The PDK used here is ASAP7 with modified .lib files: the timing, capacitance and power values were changed, while the .lef, .gds and wire RC files are unchanged. All results below are for the modified .lib, and differ from what the original PDK gives.

`config.mk`:
```
export PLATFORM = asap7
export DESIGN_NAME = serial_paralelo_sync
export DESIGN_NICKNAME = d
export VERILOG_FILES = /design/src/rtl/serial_paralelo_pkg.sv /design/src/rtl/serial_paralelo_sync_comma_detect.sv /design/src/rtl/serial_paralelo_sync.sv
export SDC_FILE = /design/constraint.sdc
export NUM_CORES = 1
export LEC_CHECK = 0
export BC_NLDM_LIB_FILES = /design/modified/asap7sc7p5t_AO_RVT_FF_nldm_211120.lib /design/modified/asap7sc7p5t_INVBUF_RVT_FF_nldm_220122.lib /design/modified/asap7sc7p5t_OA_RVT_FF_nldm_211120.lib /design/modified/asap7sc7p5t_SIMPLE_RVT_FF_nldm_211120.lib /design/modified/asap7sc7p5t_SEQ_RVT_FF_nldm_220123.lib
export BUFFER_PORTS_ARGS = -buffer_cell BUFx4_ASAP7_75t_R
export CELL_PAD_IN_SITES_DETAIL_PLACEMENT = 0
export CELL_PAD_IN_SITES_GLOBAL_PLACEMENT = 1
export CORE_MARGIN = 0.75
export CORE_UTILIZATION = 46
export CORNER = BC
export DETAILED_ROUTE_END_ITERATION = 12
export PLACE_DENSITY_LB_ADDON = 0.1
export SLEW_MARGIN = 20
export SYNTH_ARGS = -nofsm -noshare
export SYNTH_HDL_FRONTEND = slang
export SYNTH_SLANG_ARGS = --single-unit
```
`constraint.sdc`:
```
# times in ps, capacitances in fF
create_clock -name clk_32f -period 315 [get_ports clk_32f]
set_input_delay 63 -clock clk_32f [delete_from_list [all_inputs] [get_ports clk_32f]]
set_output_delay 63 -clock clk_32f [all_outputs]
set_load 2 [all_outputs]
```
`src/rtl/serial_paralelo_pkg.sv`:
```
// Shared types and constants for the serial-to-parallel byte aligner.
package serial_paralelo_pkg;

    // Default idle/comma character used for byte alignment.
    localparam logic [7:0] BC_BYTE_DEF = 8'hBC;

    // Bit position counter within a byte (8 bits per byte).
    localparam int unsigned BIT_CNT_W = 3;

    // Consecutive-comma counter; wide enough for the 1..15 lock requirement.
    localparam int unsigned BC_CNT_W = 4;

    // Last bit position of a byte; the byte boundary falls on this count.
    localparam logic [BIT_CNT_W-1:0] BIT_LAST = 3'd7;

    typedef enum logic [1:0] {
        StSearch = 2'd0,
        StAlign  = 2'd1,
        StActive = 2'd2
    } state_e;

    // Increment a comma count, saturating at the lock requirement.
    function automatic logic [BC_CNT_W-1:0] bc_cnt_inc(
        input logic [BC_CNT_W-1:0] cnt,
        input logic [BC_CNT_W-1:0] req
    );
        if (cnt >= req) begin
            return req;
        end
        return cnt + 4'd1;
    endfunction

endpackage

```
`src/rtl/serial_paralelo_sync_comma_detect.sv`:
```
// Serial shift register plus comma compare on the live 8-bit window.
// The window includes the bit currently on data_i so a comma is seen on the
// same edge that samples its last bit.
module sp_comma_detect
    import serial_paralelo_pkg::*;
#(
    parameter logic [7:0] BC_BYTE = BC_BYTE_DEF
) (
    input  logic       clk_i,
    input  logic       rst_i,
    input  logic       data_i,
    output logic [7:0] window_o,
    output logic       is_bc_o
);

    logic [7:0] sr_q;
    logic [7:0] sr_d;

    // Window and shift-register next state share the same value.
    always_comb begin
        sr_d     = {sr_q[6:0], data_i};
        window_o = sr_d;
        is_bc_o  = (sr_d == BC_BYTE);
    end

    // Shift one bit per clock, MSB first.
    always_ff @(posedge clk_i) begin
        if (rst_i) begin
            sr_q <= 8'h00;
        end else begin
            sr_q <= sr_d;
        end
    end

endmodule

```
`src/rtl/serial_paralelo_sync.sv`:
```
// Deserialises an MSB-first bit stream into bytes, aligns on the comma
// character and reports lock after BC_REQ consecutive aligned commas.
module serial_paralelo_sync
    import serial_paralelo_pkg::*;
#(
    parameter logic [7:0]  BC_BYTE = BC_BYTE_DEF,
    parameter int unsigned BC_REQ  = 4
) (
    input  logic       clk_32f,
    input  logic       reset,
    input  logic       data_in,
    output logic [7:0] data_out,
    output logic       valid_out,
    output logic       active
);

    localparam logic [BC_CNT_W-1:0] BcReq = BC_REQ[BC_CNT_W-1:0];

    logic [7:0] window;
    logic       is_bc;

    state_e                 state_q, state_d;
    logic [BIT_CNT_W-1:0]   bit_cnt_q, bit_cnt_d;
    logic [BC_CNT_W-1:0]    bc_cnt_q, bc_cnt_d;
    logic [7:0]             data_q, data_d;
    logic                   valid_q, valid_d;
    logic                   active_q, active_d;

    sp_comma_detect #(
        .BC_BYTE (BC_BYTE)
    ) u_comma_detect (
        .clk_i    (clk_32f),
        .rst_i    (reset),
        .data_i   (data_in),
        .window_o (window),
        .is_bc_o  (is_bc)
    );

    // Alignment FSM, counters and output next-state.
    always_comb begin
        state_d   = state_q;
        bit_cnt_d = bit_cnt_q;
        bc_cnt_d  = bc_cnt_q;
        data_d    = data_q;
        valid_d   = valid_q;
        active_d  = active_q;

        case (state_q)
            StSearch: begin
                // Any bit position may start a comma; this edge defines the boundary.
                if (is_bc) begin
                    bit_cnt_d = '0;
                    bc_cnt_d  = 4'd1;
                    if (BcReq == 4'd1) begin
                        state_d  = StActive;
                        active_d = 1'b1;
                    end else begin
                        state_d = StAlign;
                    end
                end
            end

            StAlign: begin
                bit_cnt_d = bit_cnt_q + 3'd1;
                if (bit_cnt_q == BIT_LAST) begin
                    if (is_bc) begin
                        bc_cnt_d = bc_cnt_inc(bc_cnt_q, BcReq);
                        if (bc_cnt_d == BcReq) begin
                            state_d  = StActive;
                            active_d = 1'b1;
                        end
                    end else begin
                        // Boundary guess was wrong; resume bit-by-bit search.
                        state_d   = StSearch;
                        bc_cnt_d  = '0;
                        bit_cnt_d = '0;
                    end
                end
            end

            StActive: begin
                // Locked for good: only reset leaves this state.
                bit_cnt_d = bit_cnt_q + 3'd1;
                if (bit_cnt_q == BIT_LAST) begin
                    data_d  = window;
                    valid_d = !is_bc;
                end
            end

            default: begin
                state_d = StSearch;
            end
        endcase
    end

    // State and output registers with synchronous reset.
    always_ff @(posedge clk_32f) begin
        if (reset) begin
            state_q   <= StSearch;
            bit_cnt_q <= '0;
            bc_cnt_q  <= '0;
            data_q    <= 8'h00;
            valid_q   <= 1'b0;
            active_q  <= 1'b0;
        end else begin
            state_q   <= state_d;
            bit_cnt_q <= bit_cnt_d;
            bc_cnt_q  <= bc_cnt_d;
            data_q    <= data_d;
            valid_q   <= valid_d;
            active_q  <= active_d;
        end
    end

    assign data_out  = data_q;
    assign valid_out = valid_q;
    assign active    = active_q;

endmodule

```
`asap7_excerpts/config.mk`:
```
# From asap7/config.mk (excerpt)
# The design's config.mk overrides what is set with ?=.
export DONT_USE_CELLS          = *x1p*_ASAP7* *xp*_ASAP7*
export DONT_USE_CELLS          += SDF* ICG*
export IO_PLACER_H             ?= M4
export IO_PLACER_V             ?= M5
export MIN_ROUTING_LAYER       ?= M2
export MIN_CLK_ROUTING_LAYER   ?= M4
export MAX_ROUTING_LAYER       ?= M7
```
`asap7_excerpts/tech.lef`:
```
# From asap7/lef/asap7_tech_1x_201209.lef (excerpt)
LAYER M2
  TYPE ROUTING ;
  DIRECTION HORIZONTAL ;
  WIDTH 0.018 ;
  PITCH 0.045 0.036 ;
END M2
LAYER M3
  TYPE ROUTING ;
  DIRECTION VERTICAL ;
  PITCH 0.036 ;
  WIDTH 0.018 ;
END M3
LAYER M4
  TYPE ROUTING ;
  DIRECTION HORIZONTAL ;
  PITCH 0.048 ;
  WIDTH 0.024 ;
END M4
LAYER M5
  TYPE ROUTING ;
  DIRECTION VERTICAL ;
  PITCH 0.048 ;
  WIDTH 0.024 ;
END M5
LAYER M6
  TYPE ROUTING ;
  DIRECTION HORIZONTAL ;
  PITCH 0.064 ;
  WIDTH 0.032 ;
END M6
LAYER M7
  TYPE ROUTING ;
  DIRECTION VERTICAL ;
  PITCH 0.064 ;
  WIDTH 0.032 ;
  TYPE ROUTING ;
  DIRECTION VERTICAL ;
END M7
# From asap7/lef/asap7sc7p5t_28_R_1x_220121a.lef (excerpt)
SITE asap7sc7p5t
  CLASS CORE ;
  SIZE 0.054 BY 0.270 ;
END asap7sc7p5t
```
`asap7_excerpts/setRC.tcl`:
```
# From asap7/setRC.tcl (excerpt)
# kohm/um and fF/um, for estimates until the routed wires are extracted.
set_layer_rc -layer M2 -resistance 4.62311E-02 -capacitance 1.84542E-01
set_layer_rc -layer M3 -resistance 3.63251E-02 -capacitance 1.53955E-01
set_layer_rc -layer M4 -resistance 2.03083E-02 -capacitance 1.89434E-01
set_layer_rc -layer M5 -resistance 1.93005E-02 -capacitance 1.71593E-01
set_layer_rc -layer M6 -resistance 1.18619E-02 -capacitance 1.76146E-01
set_layer_rc -layer M7 -resistance 1.25311E-02 -capacitance 1.47030E-01
set_wire_rc -signal -resistance 3.23151E-02 -capacitance 1.73323E-01
set_wire_rc -clock -resistance 5.13971E-02 -capacitance 1.44549E-01
```
`asap7_excerpts/modified/cells.lib`:
```
/* modified .lib: these are not the original PDK's values */
/* Excerpt of the modified library that the flow read. Cells: for some kinds of gate, the type with
   the most instances after synthesis (run 1). Some cells of the worst setup path after layout (run
   1) are included. Some of that path's arcs have their delay table, with only the index points near
   the path's slews and loads. Of an arc's conditions, only those that set its delay on the path are
   kept. The other tables are samples, cut to their first index points. Units and nominal
   conditions, the same in each file, are given once. Other cells, attributes and tables are
   omitted. */
/* /design/modified/asap7sc7p5t_AO_RVT_FF_nldm_211120.lib (modified) */
library (asap7sc7p5t_AO_RVT_FF_nldm_211120) {
  delay_model : table_lookup;
  capacitive_load_unit (1,ff);
  leakage_power_unit : "1pW";
  time_unit : "1ps";
  voltage_unit : "1V";
  input_threshold_pct_fall : 50;
  input_threshold_pct_rise : 50;
  nom_voltage : 0.77;
  output_threshold_pct_fall : 50;
  output_threshold_pct_rise : 50;
  slew_lower_threshold_pct_fall : 10;
  slew_lower_threshold_pct_rise : 10;
  slew_upper_threshold_pct_fall : 90;
  slew_upper_threshold_pct_rise : 90;
  lu_table_template (delay_template_7x7_x1) {
    variable_1 : input_net_transition;
    variable_2 : total_output_net_capacitance;
  }
  cell (AO21x1_ASAP7_75t_R) {
    area : 0.08748;
    leakage_power () {
      value : 77.9143;
    }
    pin (Y) {
      direction : output;
      function : "(A1 * A2) + (B)";
      max_capacitance : 46.08;
      timing () {
        related_pin : "A1";
        timing_sense : positive_unate;
        timing_type : combinational;
        cell_rise (delay_template_7x7_x1) {
          index_1 ("5, 10, 20");
          index_2 ("0.72, 1.44");
          values ( \
            "12.5516, 14.8671", \
            "13.4453, 15.7646", \
            "14.925, 17.2868" \
          );
        }
      }
    }
    pin (A1) {
      direction : input;
      capacitance : 0.483606;
    }
    pin (A2) {
      direction : input;
      capacitance : 0.494655;
    }
    pin (B) {
      direction : input;
      capacitance : 0.494881;
    }
  }
}
/* /design/modified/asap7sc7p5t_INVBUF_RVT_FF_nldm_220122.lib (modified) */
library (asap7sc7p5t_INVBUF_RVT_FF_nldm_211120) {
  lu_table_template (delay_template_7x7_x1) {
    variable_1 : input_net_transition;
    variable_2 : total_output_net_capacitance;
  }
  power_lut_template (power_template_7x7_x1) {
    variable_1 : input_transition_time;
    variable_2 : total_output_net_capacitance;
  }
  cell (BUFx2_ASAP7_75t_R) {
    area : 0.0729;
    leakage_power () {
      value : 85.239;
    }
    pin (Y) {
      direction : output;
      function : "A";
      max_capacitance : 92.16;
      timing () {
        related_pin : "A";
        timing_sense : positive_unate;
        timing_type : combinational;
        cell_rise (delay_template_7x7_x1) {
          index_1 ("5, 10");
          index_2 ("1.44, 2.88, 5.76");
          values ( \
            "19.1212, 22.5672, 28.6779", \
            "21.4187, 24.856, 30.9704" \
          );
        }
      }
    }
    pin (A) {
      direction : input;
      capacitance : 0.461634;
    }
  }
  cell (INVx1_ASAP7_75t_R) {
    area : 0.04374;
    leakage_power () {
      value : 31.3116;
    }
    pin (Y) {
      direction : output;
      function : "!A";
      max_capacitance : 46.08;
      timing () {
        related_pin : "A";
        timing_sense : negative_unate;
        timing_type : combinational;
        cell_rise (delay_template_7x7_x1) {
          index_1 ("5, 10, 20");
          index_2 ("0.72, 1.44");
          values ( \
            "5.3025, 7.31871", \
            "6.81146, 9.03558", \
            "8.94693, 11.9012" \
          );
        }
      }
      internal_power () {
        related_pin : "A";
        rise_power (power_template_7x7_x1) {
          index_1 ("5, 10");
          index_2 ("0.72, 1.44");
          values ( \
            "0.160797, 0.165606", \
            "0.15482, 0.157715" \
          );
        }
      }
    }
    pin (A) {
      direction : input;
      capacitance : 0.567484;
    }
  }
}
/* /design/modified/asap7sc7p5t_OA_RVT_FF_nldm_211120.lib (modified) */
library (asap7sc7p5t_OA_RVT_FF_nldm_211120) {
  lu_table_template (delay_template_7x7_x1) {
    variable_1 : input_net_transition;
    variable_2 : total_output_net_capacitance;
  }
  power_lut_template (power_template_7x7_x1) {
    variable_1 : input_transition_time;
    variable_2 : total_output_net_capacitance;
  }
  cell (OA211x2_ASAP7_75t_R) {
    area : 0.11664;
    leakage_power () {
      value : 129.647;
    }
    pin (Y) {
      direction : output;
      function : "(A1 * B * C) + (A2 * B * C)";
      max_capacitance : 92.16;
      timing () {
        related_pin : "B";
        timing_sense : positive_unate;
        timing_type : combinational;
        when : "(A1 * !A2 * C)";
        cell_rise (delay_template_7x7_x1) {
          index_1 ("20, 40");
          index_2 ("1.44, 2.88");
          values ( \
            "41.1888, 46.3033", \
            "47.1353, 52.2934" \
          );
        }
      }
      internal_power () {
        related_pin : "C";
        when : "(!A1 * A2 * B)";
        rise_power (power_template_7x7_x1) {
          index_1 ("5, 10, 20");
          index_2 ("1.44, 2.88, 5.76");
          values ( \
            "0.147541, 0.151398, 0.157335", \
            "0.146173, 0.1499, 0.155887", \
            "0.144475, 0.147623, 0.149459" \
          );
        }
      }
    }
    pin (A1) {
      direction : input;
      capacitance : 0.438344;
    }
    pin (A2) {
      direction : input;
      capacitance : 0.462039;
    }
    pin (B) {
      direction : input;
      capacitance : 0.353984;
    }
    pin (C) {
      direction : input;
      capacitance : 0.362281;
    }
  }
}
/* /design/modified/asap7sc7p5t_SIMPLE_RVT_FF_nldm_211120.lib (modified) */
library (asap7sc7p5t_SIMPLE_RVT_FF_nldm_250407) {
  lu_table_template (delay_template_7x7) {
    variable_1 : input_net_transition;
    variable_2 : total_output_net_capacitance;
  }
  cell (AND3x1_ASAP7_75t_R) {
    area : 0.08748;
    cell_leakage_power : 85.1166;
    leakage_power () {
      value : 85.1166;
    }
    pin (Y) {
      direction : output;
      function : "(A * B * C)";
      max_capacitance : 46.08;
      timing () {
        related_pin : "A";
        timing_sense : positive_unate;
        timing_type : combinational;
        cell_rise (delay_template_7x7) {
          index_1 ("5, 10, 20");
          index_2 ("0.72, 1.44, 2.88");
          values ( \
            "20.2033, 23.4869, 29.0938", \
            "21.814, 25.0793, 30.6775", \
            "25.0067, 28.2891, 33.905" \
          );
        }
      }
    }
    pin (A) {
      direction : input;
      capacitance : 0.627189;
    }
    pin (B) {
      direction : input;
      capacitance : 0.587949;
    }
    pin (C) {
      direction : input;
      capacitance : 0.6196;
    }
  }
  cell (NAND2x1_ASAP7_75t_R) {
    area : 0.08748;
    cell_leakage_power : 56.9578;
    leakage_power () {
      value : 56.9578;
    }
    pin (Y) {
      direction : output;
      function : "(!A) + (!B)";
      max_capacitance : 46.08;
      timing () {
        related_pin : "B";
        timing_sense : negative_unate;
        timing_type : combinational;
        cell_rise (delay_template_7x7) {
          index_1 ("40, 80, 160");
          index_2 ("0.72, 1.44, 2.88");
          values ( \
            "20.2611, 25.8248, 34.6543", \
            "27.7394, 35.0652, 46.64", \
            "39.2961, 48.7213, 64.1361" \
          );
        }
      }
    }
    pin (A) {
      direction : input;
      capacitance : 0.992662;
    }
    pin (B) {
      direction : input;
      capacitance : 0.994106;
    }
  }
  cell (NOR2x1_ASAP7_75t_R) {
    area : 0.08748;
    cell_leakage_power : 53.2126;
    leakage_power () {
      value : 53.2126;
    }
    pin (Y) {
      direction : output;
      function : "(!A * !B)";
      max_capacitance : 46.08;
      timing () {
        related_pin : "A";
        timing_sense : negative_unate;
        timing_type : combinational;
        cell_rise (delay_template_7x7) {
          index_1 ("5, 10, 20");
          index_2 ("0.72, 1.44, 2.88");
          values ( \
            "8.23732, 10.5307, 15.0163", \
            "9.71692, 12.0835, 16.5916", \
            "11.6231, 14.4448, 19.4539" \
          );
        }
      }
    }
    pin (A) {
      direction : input;
      capacitance : 1.04586;
    }
    pin (B) {
      direction : input;
      capacitance : 1.06002;
    }
  }
  cell (OR3x1_ASAP7_75t_R) {
    area : 0.08748;
    cell_leakage_power : 85.1838;
    leakage_power () {
      value : 85.1838;
    }
    pin (Y) {
      direction : output;
      function : "(A) + (B) + (C)";
      max_capacitance : 46.08;
      timing () {
        related_pin : "C";
        timing_sense : positive_unate;
        timing_type : combinational;
        cell_fall (delay_template_7x7) {
          index_1 ("10, 20, 40, 80, 160");
          index_2 ("2.88, 5.76, 11.52, 23.04");
          values ( \
            "29.9279, 37.9792, 52.8853, 82.0168", \
            "31.7732, 39.8314, 54.7518, 83.8606", \
            "34.7798, 42.952, 57.9292, 87.0604", \
            "39.3791, 47.7278, 62.8404, 92.1127", \
            "47.125, 55.6951, 71.0029, 100.359" \
          );
        }
      }
    }
    pin (A) {
      direction : input;
      capacitance : 0.542567;
    }
    pin (B) {
      direction : input;
      capacitance : 0.508945;
    }
    pin (C) {
      direction : input;
      capacitance : 0.536402;
    }
  }
  cell (XNOR2x2_ASAP7_75t_R) {
    area : 0.16038;
    cell_leakage_power : 152.821;
    leakage_power () {
      value : 152.821;
    }
    pin (Y) {
      direction : output;
      function : "(A * B) + (!A * !B)";
      max_capacitance : 92.16;
      timing () {
        related_pin : "A";
        timing_sense : non_unate;
        timing_type : combinational;
        cell_rise (delay_template_7x7) {
          index_1 ("5, 10, 20");
          index_2 ("1.44, 2.88, 5.76");
          values ( \
            "22.1868, 24.6129, 28.9686", \
            "23.423, 25.8549, 30.2063", \
            "25.5868, 28.0156, 32.3782" \
          );
        }
      }
    }
    pin (A) {
      direction : input;
      capacitance : 1.04977;
    }
    pin (B) {
      direction : input;
      capacitance : 0.98391;
    }
  }
}
/* /design/modified/asap7sc7p5t_SEQ_RVT_FF_nldm_220123.lib (modified) */
library (asap7sc7p5t_SEQ_RVT_FF_nldm_220123) {
  lu_table_template (delay_template_7x7) {
    variable_1 : input_net_transition;
    variable_2 : total_output_net_capacitance;
  }
  power_lut_template (passive_power_template_7x1) {
    variable_1 : input_transition_time;
  }
  cell (DFFHQNx1_ASAP7_75t_R) {
    area : 0.2916;
    leakage_power () {
      value : 100.968;
    }
    pin (QN) {
      direction : output;
      function : "IQN";
      max_capacitance : 46.08;
      timing () {
        related_pin : "CLK";
        timing_sense : non_unate;
        timing_type : rising_edge;
        cell_fall (delay_template_7x7) {
          index_1 ("40, 80, 160");
          index_2 ("2.88, 5.76, 11.52");
          values ( \
            "88.5101, 104.284, 130.597", \
            "97.714, 113.502, 139.786", \
            "109.674, 125.468, 151.787" \
          );
        }
      }
    }
    pin (CLK) {
      direction : input;
      capacitance : 0.407168;
      internal_power () {
        when : "(!D * !QN)";
        fall_power (passive_power_template_7x1) {
          index_1 ("5, 10");
          values ( \
            "0.503657, 0.499592" \
          );
        }
      }
    }
    pin (D) {
      direction : input;
      capacitance : 0.484653;
    }
    ff (IQN,IQNN) {
      clocked_on : "CLK";
      next_state : "!D";
    }
  }
}
```
The following results are with the modified .lib, not the original.
======== Yosys cells after proc, flatten, opt, wreduce, memory -nomap -nowiden ========
Cells that the tools add are included.
word-level totals
  register bits after elaboration ......... 26
  input port bits ......................... 3
  word-level logic and storage cells ...... 50
cells by class
  add/subtract/negate cells ............... 2
  magnitude comparators ................... 1
  equality and inequality tests ........... 8
  mux-type cells .......................... 22
  bitwise operators ....................... 1
  reduce and logical (&&, ||, !) cells .... 9
operators by type and width
  kind                                                               number
  2-to-1 mux 4 bit                                                   8
  2-to-1 mux 3 bit                                                   3
  case mux 3 bit (3 select lines)                                    1
  equality test 8 bit, second input constant                         1
  2-to-1 mux 2 bit                                                   4
  case mux 4 bit (2 select lines)                                    1
  AND reduction 4 bit                                                2
  case mux 2 bit (3 select lines)                                    1
  adder 4 x 1 -> 4 bit, second input constant                        1
  equality test 4 x 3 -> 1 bit, second input constant                1
  greater-or-equal comparator 4 x 3 -> 1 bit, second input constant  1
  2-to-1 mux 1 bit                                                   4
  inequality test 2 bit, second input constant                       2
  AND reduction 2 bit                                                2
  adder 3 x 1 -> 3 bit, second input constant                        1
  equality test 3 bit, second input constant                         1
  inequality test 3 bit, second input constant                       1
  AND reduction 3 bit                                                1
  nonzero test 3 bit                                                 1
  equality test 2 x 1 -> 1 bit, second input constant                1
  equality test 2 bit, second input constant                         1
  logical NOT 2 bit                                                  1
  nonzero test 2 bit                                                 1
  logical NOT 1 bit                                                  1
  inverter 1 bit                                                     1

======== Longest topological paths before layout ========
Gate-level depths: netlist (run 1).
  depth after elaboration ................. 14
  mapped depth ............................ 7
  gate-level depth less buffers ........... 5

======== Hierarchy ========
Synthesis (run 1) repeated with hierarchy kept, for this count alone.
second synthesis, totals
  cell total of the unflattened synthesis .. 145
  area, all modules ....................... 18.356 µm²
by module, submodules not included
  module                times used  cells each  area each (µm²)  seq. area each (µm²)
  serial_paralelo_sync  1           117         14.580           5.249
  sp_comma_detect       1           28          3.776            2.041

======== Worst setup path before layout (run 1) ========
OpenSTA, ideal clock, no wires.
  path kind ............................... reg-to-reg
  from .................................... reg bit_cnt_q[2]
  to ...................................... reg data_q[7], in the netlist data_out[7]
  library setup time ...................... 26.9 ps
  data arrival time ....................... 257.9 ps
  data required time ...................... 288.1 ps
  slack ................................... 30.2 ps
  stages on the path, launching flop included .. 8
  buffers on the path ..................... 3
  clock period less this slack ............ 284.8 ps
  path through ............................ DFFHQNx1 > OR3x1 > OR3x1 > BUFx6f > BUFx4f > NAND2x1 > OA211x2 > BUFx3
between the ends
  longest elaborated chain between the ends .. 2
RTL lines
  item                                  RTL line                     source
  start: declaration                    serial_paralelo_sync.sv:23   logic [BIT_CNT_W-1:0] bit_cnt_q, bit_cnt_d;
  start signal: assignment              serial_paralelo_sync.sv:107  bit_cnt_q <= bit_cnt_d;
  equality test 3 bit                   serial_paralelo_sync.sv:84   if (bit_cnt_q == BIT_LAST) begin
  AND reduction 2 bit (no source line)  n/a
  end signal: assignment                serial_paralelo_sync.sv:109  data_q <= data_d;
  end: declaration                      serial_paralelo_sync.sv:25   logic [7:0] data_q, data_d;
No other way between the ends.
A chain may end at the register's enable or synchronous reset.

======== Final worst setup path (run 1) ========
  from .................................... reg bit_cnt_q[2]
  to ...................................... reg data_q[1], in the netlist data_out[1]
The elaborated chain is that of the path after synthesis.

======== The excerpt's cells in the synthesized netlist (run 1) ========
cells by type
  library cell      number  total area (µm²)
  DFFHQNx1          25      7.290
  INVx1             23      1.006
  BUFx2             12      0.875
  NAND2x1           11      0.962
  OA211x2           10      1.166
  NOR2x1            9       0.787
  AND3x1            4       0.350
  AO21x1            4       0.350
  OR3x1             4       0.350
  XNOR2x2           1       0.160
  other types (15)  32      3.937
  total             135     17.234

======== Worst setup path after layout (run 1), arc by arc ========
Extracted parasitics: loads include the wires, and delays are computed at the effective capacitance, not at the whole load.
launch
  path kind ............................... reg-to-reg
  launch clock arrival .................... 53.1 ps
arcs
  library cell  arc      edge in and out  input wire delay (ps)  input transition (ps)  fanout  load (fF)  cell delay (ps)
  DFFHQNx1      CLK->QN  rise->fall       0.0                    42.1                   5       4.06       95.3
  OR3x1         C->Y     fall->fall       0.3                    56.0                   5       3.86       39.2
  OR3x1         C->Y     fall->fall       0.4                    27.9                   18      14.76      62.3
  NAND2x1       B->Y     fall->rise       3.4                    89.8                   1       0.54       27.3
  OA211x2       B->Y     rise->rise       0.0                    29.6                   1       0.56       40.9
end of the path
  data arrival time ....................... 322.3 ps
  data required time ...................... 350.5 ps
  slack ................................... 28.2 ps

The following results are with the modified .lib, not the original.
==> results of run 1 <==
[cells by family after synthesis]
group | Yosys count
simple gates | 37
compound gates | 30
flops | 25
xor+xnor | 1
buf+inv | 42
[state kept, by name, indices dropped and copies added, names as in the netlist]
register / count
data_out: 8
u_comma_detect.sr_q: 7
active: 1
valid_out: 1
bit_cnt_q: 3
state_q: 2
bc_cnt_q: 3
[stage by stage]
stage | utilization, % | instances | setup WS [ps]
4_1_cts | 51.5 | 179 | 29.8
5_1_grt | 51.5 | 179 | 23.2
6_report | 51.5 | 179 | 28.2
3_5_place_dp | 50.0 | 175 | 40.1
2_1_floorplan | - | 135 | 30.2
3_3_place_gp | 50.0 | 175 | 43.7
[Yosys cell counts, drive strengths merged (3+ instances only)]
library cell	instances	area share, %
AND3	4	2.0
AO21	4	2.0
AOI21	3	2.0
AOI221	3	3.6
BUF	18	10
DFFHQN	25	42
INV	24	6.2
NAND2	11	5.6
NOR2	9	4.6
OA21	6	3.6
OA211	10	6.8
OR2	3	1.5
OR3	4	2.0
[routing by layer]
| layer | share of wire, % | wire length [µm] | vias up | track usage [%] |
|---|---|---|---|---|
| M6 | 0 | 0 | 0 | 0 |
| M3 | 44 | 109 | 41 | 10.2 |
| M5 | 3.2 | 8 | 0 | 2.28 |
| M7 | 0 | 0 | - | 0 |
| M1 | - | - | 429 | - |
| M4 | 6.9 | 17 | 12 | 1.65 |
| M2 | 46 | 113 | 539 | 12.9 |
[area by class of cell]
class | count | area, µm²
Sequential cell | 25 | 7.29
Inverter | 24 | 1.06
Clock buffer | 4 | 0.539
Tap cell | 44 | 1.28
Timing Repair Buffer | 14 | 1.40
Fill cell | 188 | 17.6
Multi-Input combinational cell | 68 | 7.10
[final timing paths]
| path | startpoint | endpoint | slack, ps | depth (start not counted) |
|---|---|---|---|---|
| worst min-delay path | reset | state_q[1]$_SDFFE_PP0P_ | 24 | 2 |
| worst min register to register | active$_SDFFE_PP0P_ | active$_SDFFE_PP0P_ | 61 | 1 |
| worst max register to register | bit_cnt_q[2]$_SDFFE_PP0P_ | data_out[1]$_SDFFE_PP0P_ | 28 | 4 |
| worst max-delay path | bit_cnt_q[2]$_SDFFE_PP0P_ | data_out[1]$_SDFFE_PP0P_ | 28 | 4 |
[power by group through the flow]
stage / Sequential, W / Combinational [W] / Clock [W]
4_1_cts: 0.0000834 / 0.00000420 / 0.0000750
3_5_place_dp: 0.0000864 / 0.00000417 / 0
3_3_place_gp: 0.0000864 / 0.00000420 / 0
2_1_floorplan: 0.0000863 / 0.00000340 / 0
5_1_grt: 0.0000836 / 0.00000440 / 0.0000783
6_report: 0.0000833 / 0.00000411 / 0.0000739
[placed cells by master, fill, tap and decap left out, drive strengths merged]
cell | Yosys | layout
AND2 | 2 | 2
AND3 | 4 | 4
AO21 | 4 | 4
AO221 | 1 | 1
AOI21 | 3 | 3
AOI221 | 3 | 3
BUF | 18 | 18
DFFHQN | 25 | 25
INV | 24 | 24
NAND2 | 11 | 11
NOR2 | 9 | 9
OA21 | 6 | 6
OA211 | 10 | 10
OAI21 | 2 | 2
OAI22 | 1 | 1
OR2 | 3 | 3
OR3 | 4 | 4
OR4 | 2 | 2
OR5 | 2 | 2
XNOR2 | 1 | 1
[critical path, delay by kind of cell (launching register included)]
| family | cells | cell delay [ps] |
|---|---|---|
| AO/OA/AOI/OAI | 1 | 41 |
| flip-flops | 1 | 95 |
| AND/OR/NAND/NOR | 3 | 129 |
==> metrics.md, run 1 <==
| Metric | Value |
|---|---|
| WHS | `roughly 24 ps` |
| Leading register cell type out of synthesis | `DFFHQNx1` |
| Overflow after GRT | `0` |
| Crit-path most repeated cell | `OR3x1` |
| Pwr Total | `0.000161 W` |
| Post-DP HPWL | `roughly 180 µm` |
| Type of origin of the critical path | `flip-flop` |
| Slew Limit Headroom | `between 60% and 70%` |
| Syn_area_per_cell | `about 0.13 µm²` |
| CTS H-tree lvls | `1` |
| Number of top-level pins | `13` |
| Sw frac | `roughly 22%` |
| Simple-Gate Fraction of Synth Area | `about a fifth` |
| Compound-Gate Fraction of Synth Area | `between 20% and 30%` |
| Vias in the first global route | `between 1000 and 1500` |
| Syn Nets | `138` |
| # diodes | `0` |
| Area after DPL | `approximately 18 µm²` |
| Net Switching | `roughly 0.000036 W` |
| Root buffer cell | `BUFx2` |
| RSZ-0062 raised after global routing | `no` |
| Largest net degree at the start of global routing | `19` |
| Crit path cell chain | `OR3x1, OR3x1, NAND2x1, OA211x2` |
| Distinct cells, synth | `25` |
| CP max stage cell | `DFFHQNx1` |
| IO Port Bufs | `12` |
| Hold buffer count at CTS | `0` |
| Mapped cell area | `17.2 µm²` |
| Clk buf depth | `2` |
| Sequential share of the synthesized area | `a little over two fifths` |
| Biggest fanout along the worst timing path | `18` |
| Total CTS buffers | `3` |
| Core ar. | `between 30 and 40 µm²` |
| GRT Total Usage | `5.52%` |
| Layout area overhead | `8.37%` |
| First DRT Iteration DRCs | `33` |
| Warnings from Yosys | `1` |
| Final nets | `139` |
| WP data required | `roughly 350 ps` |
| Setup Buffers After CTS | `0` |
| Clock sinks | `25` |
| CP arrival | `322 ps` |
| GP Congestion | `between 0.4 and 0.5` |
| Worst path max stage delay | `around 95 ps` |
| TNS Setup | `0 ps` |
| Std-Cell Rows | `22` |
| Leak | `around 11 nW` |
| Largest family of logic cells by synthesized area | `compound AO/OA/AOI/OAI gates` |
| Crit path kind | `reg2reg` |
| Least-Margin Pin Slew | `between 100 and 150 ps` |
| Die Span X | `around 7.6 µm` |
| Post-synthesis adder-cell area fraction | `0%` |
| Worst hold path type | `in2reg` |
| Routed Antenna Nets | `0` |
| Internal | `~0.00013 W` |
| Share of post-route cells with drive strength above 1 | `a little under a third` |
| Post-layout min period | `approximately 290 ps` |
| Final period util | `91.0%` |
| Ys async rst share | `0%` |
| Clock power frac | `45.8%` |
| Cell count after synthesis | `approximately 140` |
| Count of final hold-check violations | `0` |
| DR vias | `1021` |
| Final Skew | `4.15 ps` |
| Number of max-cap violations | `0` |
| Drt via density | `between 5 and 6` |
| Clock slew at reported path FFs | `between 40 and 50 ps` |
| Skew-Pair Late Insertion Delay | `53 ps` |
| Worst setup EP type | `flip-flop` |
| Initial Util | `between 40 and 50%` |
| Design area | `18.7 µm²` |
| Seq pwr share | `51.6%` |
| Max Fclk | `3.49 GHz` |
| Die ar. | `between 50 and 60 µm²` |
| FF+latch count, synth | `25` |
| First-pass GRT wire length | `417 µm` |
| Post-CTS Resized | `0` |
| TritonRoute pass-1 iters | `2` |
| CTS tree | `done` |
| Slew Viols, Final | `0` |
| Post-synthesis xor/xnor area fraction | `less than 1%` |
| # DRC | `0` |
| Maximum vdd drop | `2.79 mV` |
| Pwr/cell area | `between 8000 and 9000 nW/µm²` |
| Wirelength per Cell | `~1.4 µm` |
| Routed WL | `~250 µm` |
| Height of the die | `roughly 7.6 µm` |
| Comb power frac | `approximately 2.5%` |
| Final count of negative-setup-slack endpoints | `0` |
| Status | `completed` |
Power figures use the tool's default switching activity.
==> run 2: changes to the inputs <==
Settings changed: CORE_ASPECT_RATIO set to 0.9, CORE_UTILIZATION 46 to 45.
The following results are with the modified .lib, not the original.
==> run 2 against run 1 <==
Net effect:
- largest power group unchanged
- count of clock-buffer cells in the layout shrank 1
- final area shrank 1.7%
- maximum frequency grew 1.8%
- total power shrank 18%
- critical path type unchanged
- hold slack gained 1.6 ps
- highest routed layer unchanged
- routed wire length shrank 2.4%
- sequential cell count is the same
- clock power shrank 40%
==> metrics.md, run 2 (synthesized netlist as in run 1, its figures left out) <==
| Metric | Value |
|---|---|
| Slew Limit Headroom | `66.1%` |
| Initial Util | `between 40% and 50%` |
| Share of post-route cells with drive strength above 1 | `between 30% and 40%` |
| IO Port Bufs | `12` |
| Maximum vdd drop | `1.79 mV` |
| GP Congestion | `about 0.5` |
| Biggest fanout along the worst timing path | `18` |
| Slew Viols, Final | `0` |
| Drt via density | `roughly 5.7` |
| Overflow after GRT | `0` |
| Post-layout min period | `approximately 280 ps` |
| Area after DPL | `between 15 and 20 µm²` |
| DR vias | `approximately 1000` |
| CTS H-tree lvls | `1` |
| Root buffer cell | `BUFx2` |
| Routed WL | `roughly 240 µm` |
| CP arrival | `317 ps` |
| Vias in the first global route | `between 1000 and 1500` |
| Layout area overhead | `6.51%` |
| Height of the die | `between 7 and 8 µm` |
| RSZ-0062 raised after global routing | `no` |
| Clock sinks | `25` |
| Routed wl M3 | `122 µm` |
| M4 WL | `roughly 10 µm` |
| Routed Antenna Nets | `0` |
| Total CTS buffers | `3` |
| Final Skew | `about 4.6 ps` |
| Leak | `10.3 nW` |
| Hold depth | `2` |
| Most frequent cells in the layout | `DFFHQNx1, INVx1, BUFx4` |
| Least-Margin Pin Slew | `roughly 110 ps` |
| Number of top-level pins | `13` |
| TritonRoute pass-1 iters | `2` |
| Final nets | `between 100 and 150` |
| Max FFs per register | `8` |
| Final period util | `between 80% and 90%` |
| Worst hold path type | `in2reg` |
| Commonest non-fill, non-tap cell in the layout | `DFFHQNx1` |
| Worst setup EP type | `flip-flop` |
| First-pass GRT wire length | `~420 µm` |
| # fillers | `a little over 200` |
| Post-CTS Resized | `0` |
| R2R cell count | `4` |
| First DRT Iteration DRCs | `11` |
| Crit path kind | `reg2reg` |
| GRT Total Usage | `5.58%` |
| Design area | `~18 µm²` |
| # DRC | `0` |
| Die ar. | `a little under 60 µm²` |
| Pwr Total | `0.000132 W` |
| R2r startpoint | `bit_cnt_q[2]$_SDFFE_PP0P_` |
| TNS Setup | `0 ps` |
| Skew-Pair Late Insertion Delay | `52 ps` |
| CTS tree | `done` |
| Max Fclk | `3.55 GHz` |
| Hold path startpoint | `reset` |
| Pwr/cell area | `7170 nW/µm²` |
| Number of max-cap violations | `0` |
| Hold buffer count at CTS | `0` |
| Clk buf depth | `2` |
| Status | `completed` |
| Count of final hold-check violations | `0` |
| Core ar. | `around 37 µm²` |
| WP data required | `~350 ps` |
| Crit path from | `bit_cnt_q[2]$_SDFFE_PP0P_` |
| Setup Buffers After CTS | `0` |
| Post-DP HPWL | `around 170 µm` |
| Type of origin of the critical path | `flip-flop` |
| M2 Wirelength | `99 µm` |
| Die Span X | `8.02 µm` |
| Std-Cell Rows | `21` |
| Clock slew at reported path FFs | `~40 ps` |
| Wirelength per Cell | `1.37 µm` |
| # diodes | `0` |
| Final count of negative-setup-slack endpoints | `0` |
| Largest net degree at the start of global routing | `19` |
-- run 2: cell types whose count changed in the layout (fill, tap and decap cells not counted) --
cell | before | now
INVx2 | 1 | 2
BUFx16f | 1 | 0
-- run 2: path summary, 6_finish.rpt --
path                                   end  slack, ps
hold / removal     state_q[1]$_SDFFE_PP0P_         25
setup reg to reg  data_out[5]$_SDFFE_PP0P_         33
setup / recovery  data_out[5]$_SDFFE_PP0P_         33
hold reg to reg        active$_SDFFE_PP0P_         61
-- run 2: layout make-up --
class	instances	area (µm²)	share of cell area, %
multi-input cells	68	7.10	38.7
flip-flops and latches	25	7.29	39.7
repair buffers	14	1.40	7.63
clock inverters	1	0.0583	0.318
clock buffers	3	0.219	1.19
inverters	24	1.06	5.80
well taps	42	1.22	6.67
-- run 2: power breakdown --
group	internal, W	switching, W
clock	0.0000139	0.0000303
sequential	0.0000826	0.000000594
combinational	0.00000146	0.00000266
total	0.0000980	0.0000335
-- run 2: critical path, cell delays in order, from the launching register on --
cell	delay, ps
DFFHQNx1	92
OR3x1	38
OR3x1	63
NAND2x1	27
OA211x2	41
-- run 2: metrics by stage --
stage                     hold WS [ps]  worst slack, ps  std cells  utilization, %
after floorplan                   55.0             30.2        135               -
after global placement            56.6             41.8        173            49.2
after detailed placement          57.4             37.1        173            49.2
after CTS                         24.9             31.5        177            50.0
after global routing              23.5             20.8        177            50.0
final                             25.4             33.4        177            50.0
-- run 2: metal layers --
| metal | vias up | track usage, % | part of all wire (%) |
|---|---|---|---|
| M7 | - | 0 | 0 |
| M6 | 0 | 0 | 0 |
| M5 | 0 | 2.98 | 4.1 |
| M4 | 12 | 1.10 | 4.1 |
| M3 | 29 | 12.0 | 50 |
| M2 | 533 | 11.2 | 41 |
| M1 | 429 | - | - |
==> run 3: changes to the inputs <==
Settings changed: CORE_UTILIZATION 45 to 41.
Clock period 315 ps to 240 ps, I/O delays scaled along.
The following results are with the modified .lib, not the original.
==> run 3 against run 2 <==
Net effect:
- maximum frequency is 19% higher
- largest cell class unchanged
- register-to-register slack worse by 29 ps
- largest power group unchanged
- first-iteration DRC count down 73%
- highest routed layer unchanged
- worst setup slack lost 29 ps
- non-clock buffer count up 16
- utilization is 0.29 points lower
==> metrics.md, run 3 (synthesized netlist as in run 1, its figures left out) <==
| Metric | Value |
|---|---|
| GRT Total Usage | `approximately 5.4%` |
| Worst hold path type | `in2reg` |
| Most frequent cells in the layout | `DFFHQNx1, INVx1, BUFx3` |
| Crit path from | `bit_cnt_q[2]$_SDFFE_PP0P_` |
| Layout area overhead | `16.5%` |
| Clock slew at reported path FFs | `39 ps` |
| DP Cell Count | `190` |
| Skew-Pair Late Insertion Delay | `between 50 and 60 ps` |
| # DRC | `0` |
| Area after DPL | `19.6 µm²` |
| Drt via density | `about 5.6` |
| # diodes | `0` |
| DR vias | `around 1100` |
| Routed Antenna Nets | `0` |
| Slew Limit Headroom | `roughly 84%` |
| Clk buf depth | `2` |
| Height of the die | `around 7.7 µm` |
| Leak | `~13 nW` |
| Hold path startpoint | `data_in` |
| Least-Margin Pin Slew | `50.0 ps` |
| Post-DP HPWL | `roughly 190 µm` |
| Commonest non-fill, non-tap cell in the layout | `DFFHQNx1` |
| Vias in the first global route | `1000` |
| Final count of negative-setup-slack endpoints | `0` |
| Final std cells w/o fill | `196` |
| Total CTS buffers | `3` |
| M4 WL | `roughly 13 µm` |
| WP data required | `approximately 280 ps` |
| Overflow after GRT | `0` |
| RSZ-0062 raised after global routing | `yes` |
| Hold buffer count at CTS | `0` |
| Post-layout min period | `between 200 and 250 ps` |
| Count of final hold-check violations | `0` |
| Number of top-level pins | `13` |
| CTS tree | `done` |
| Type of origin of the critical path | `flip-flop` |
| Clock sinks | `25` |
| Routed wl M3 | `120 µm` |
| First DRT Iteration DRCs | `3` |
| Pwr Total | `0.000178 W` |
| Std-Cell Rows | `22` |
| Routed WL | `263 µm` |
| Pwr/cell area | `8850 nW/µm²` |
| Max Fclk | `about 4.2 GHz` |
| Crit path kind | `reg2reg` |
| Maximum vdd drop | `3.34 mV` |
| Worst setup EP type | `flip-flop` |
| R2r startpoint | `bit_cnt_q[2]$_SDFFE_PP0P_` |
| Core ar. | `40.4 µm²` |
| Final nets | `156` |
| TritonRoute pass-1 iters | `2` |
| Wirelength per Cell | `approximately 1.3 µm` |
| M2 Wirelength | `124 µm` |
| Biggest fanout along the worst timing path | `8` |
| Status | `completed` |
| CTS H-tree lvls | `1` |
| Reg2reg setup slack | `just over 4 ps` |
| Design area | `~20 µm²` |
| Final period util | `a little over nine tenths` |
| CP arrival | `272 ps` |
| Slew Viols, Final | `0` |
| Die Span X | `8.33 µm` |
| Die ar. | `between 60 and 70 µm²` |
| GP Congestion | `a little under 0.5` |
| Share of post-route cells with drive strength above 1 | `between 30% and 40%` |
| Max FFs per register | `8` |
| Number of max-cap violations | `0` |
| Largest net degree at the start of global routing | `14` |
| Root buffer cell | `BUFx2` |
| Initial Util | `42.6%` |
| IO Port Bufs | `12` |
| Final Skew | `between 4 and 5 ps` |
| First-pass GRT wire length | `about 440 µm` |
==> run 3: cell types whose count changed in the layout (fill, tap and decap cells not counted) <==
cell    before  now
BUFx3        2   16
BUFx6f       0    2
OR5x2        0    1
INVx2        2    1
BUFx2        3    4
==> run 3: path summary, 6_finish.rpt <==
check	to	depth (start not counted)
setup / recovery	data_out[4]$_SDFFE_PP0P_	5
hold / removal	u_comma_detect.sr_q[0]$_SDFF_PP0_	2
setup reg to reg	data_out[4]$_SDFFE_PP0P_	5
hold reg to reg	active$_SDFFE_PP0P_	1
==> run 3: final cells by class <==
| type | count | area (µm²) |
|---|---|---|
| inverter | 24 | 1.06 |
| sequential | 25 | 7.29 |
| clock buffer | 4 | 0.292 |
| timing repair buffer | 30 | 2.92 |
| tap | 44 | 1.28 |
| multi-input combinational | 69 | 7.23 |
| fill | 229 | 20.3 |
==> run 3: metal layers <==
| metal | track usage [%] | vias to the layer above | share of wire, % |
|---|---|---|---|
| M1 | - | 467 | - |
| M2 | 13.5 | 573 | 47 |
| M3 | 9.88 | 40 | 46 |
| M4 | 2.05 | 8 | 4.9 |
| M5 | 0.966 | 0 | 1.9 |
| M6 | 0 | 0 | 0 |
| M7 | 0 | - | 0 |
==> run 3: what timing repair did <==
item | CTS | global route
cloned | 1 | 0
pin swaps | 1 | 8
hold endpoints to repair | 0 | 0
resized for setup | 1 | 0
endpoints found under the setup margin | 5 | 10
setup buffers | 1 | 1
==> run 3: power breakdown <==
group	switching (W)	internal [W]	total, W	leakage (nW)
Sequential	0.000000623	0.000108	0.000109	2.76
Combinational	0.00000414	0.00000302	0.00000717	10.0
Clock	0.0000396	0.0000218	0.0000614	0.170
Total	0.0000444	0.000133	0.000178	12.9
==> run 3: worst max-delay path, cell delays in order (launching register included) <==
cell	delay, ps
DFFHQNx1	78
OR3x1	29
OR3x1	31
BUFx6f	28
NAND2x1	15
OA211x2	36
==> run 3: stage by stage <==
step           utilization, %  setup TNS [ps]  setup WS (ps)  hold slack, ps
2_1_floorplan               -            -238          -41.7            47.1
3_3_place_gp             48.4               0          0.687            56.5
3_5_place_dp             48.4           -1.75          -1.75            58.2
4_1_cts                  49.5               0           3.09            13.6
5_1_grt                  49.7           -11.7          -3.56            11.9
6_report                 49.7               0           4.03            14.8
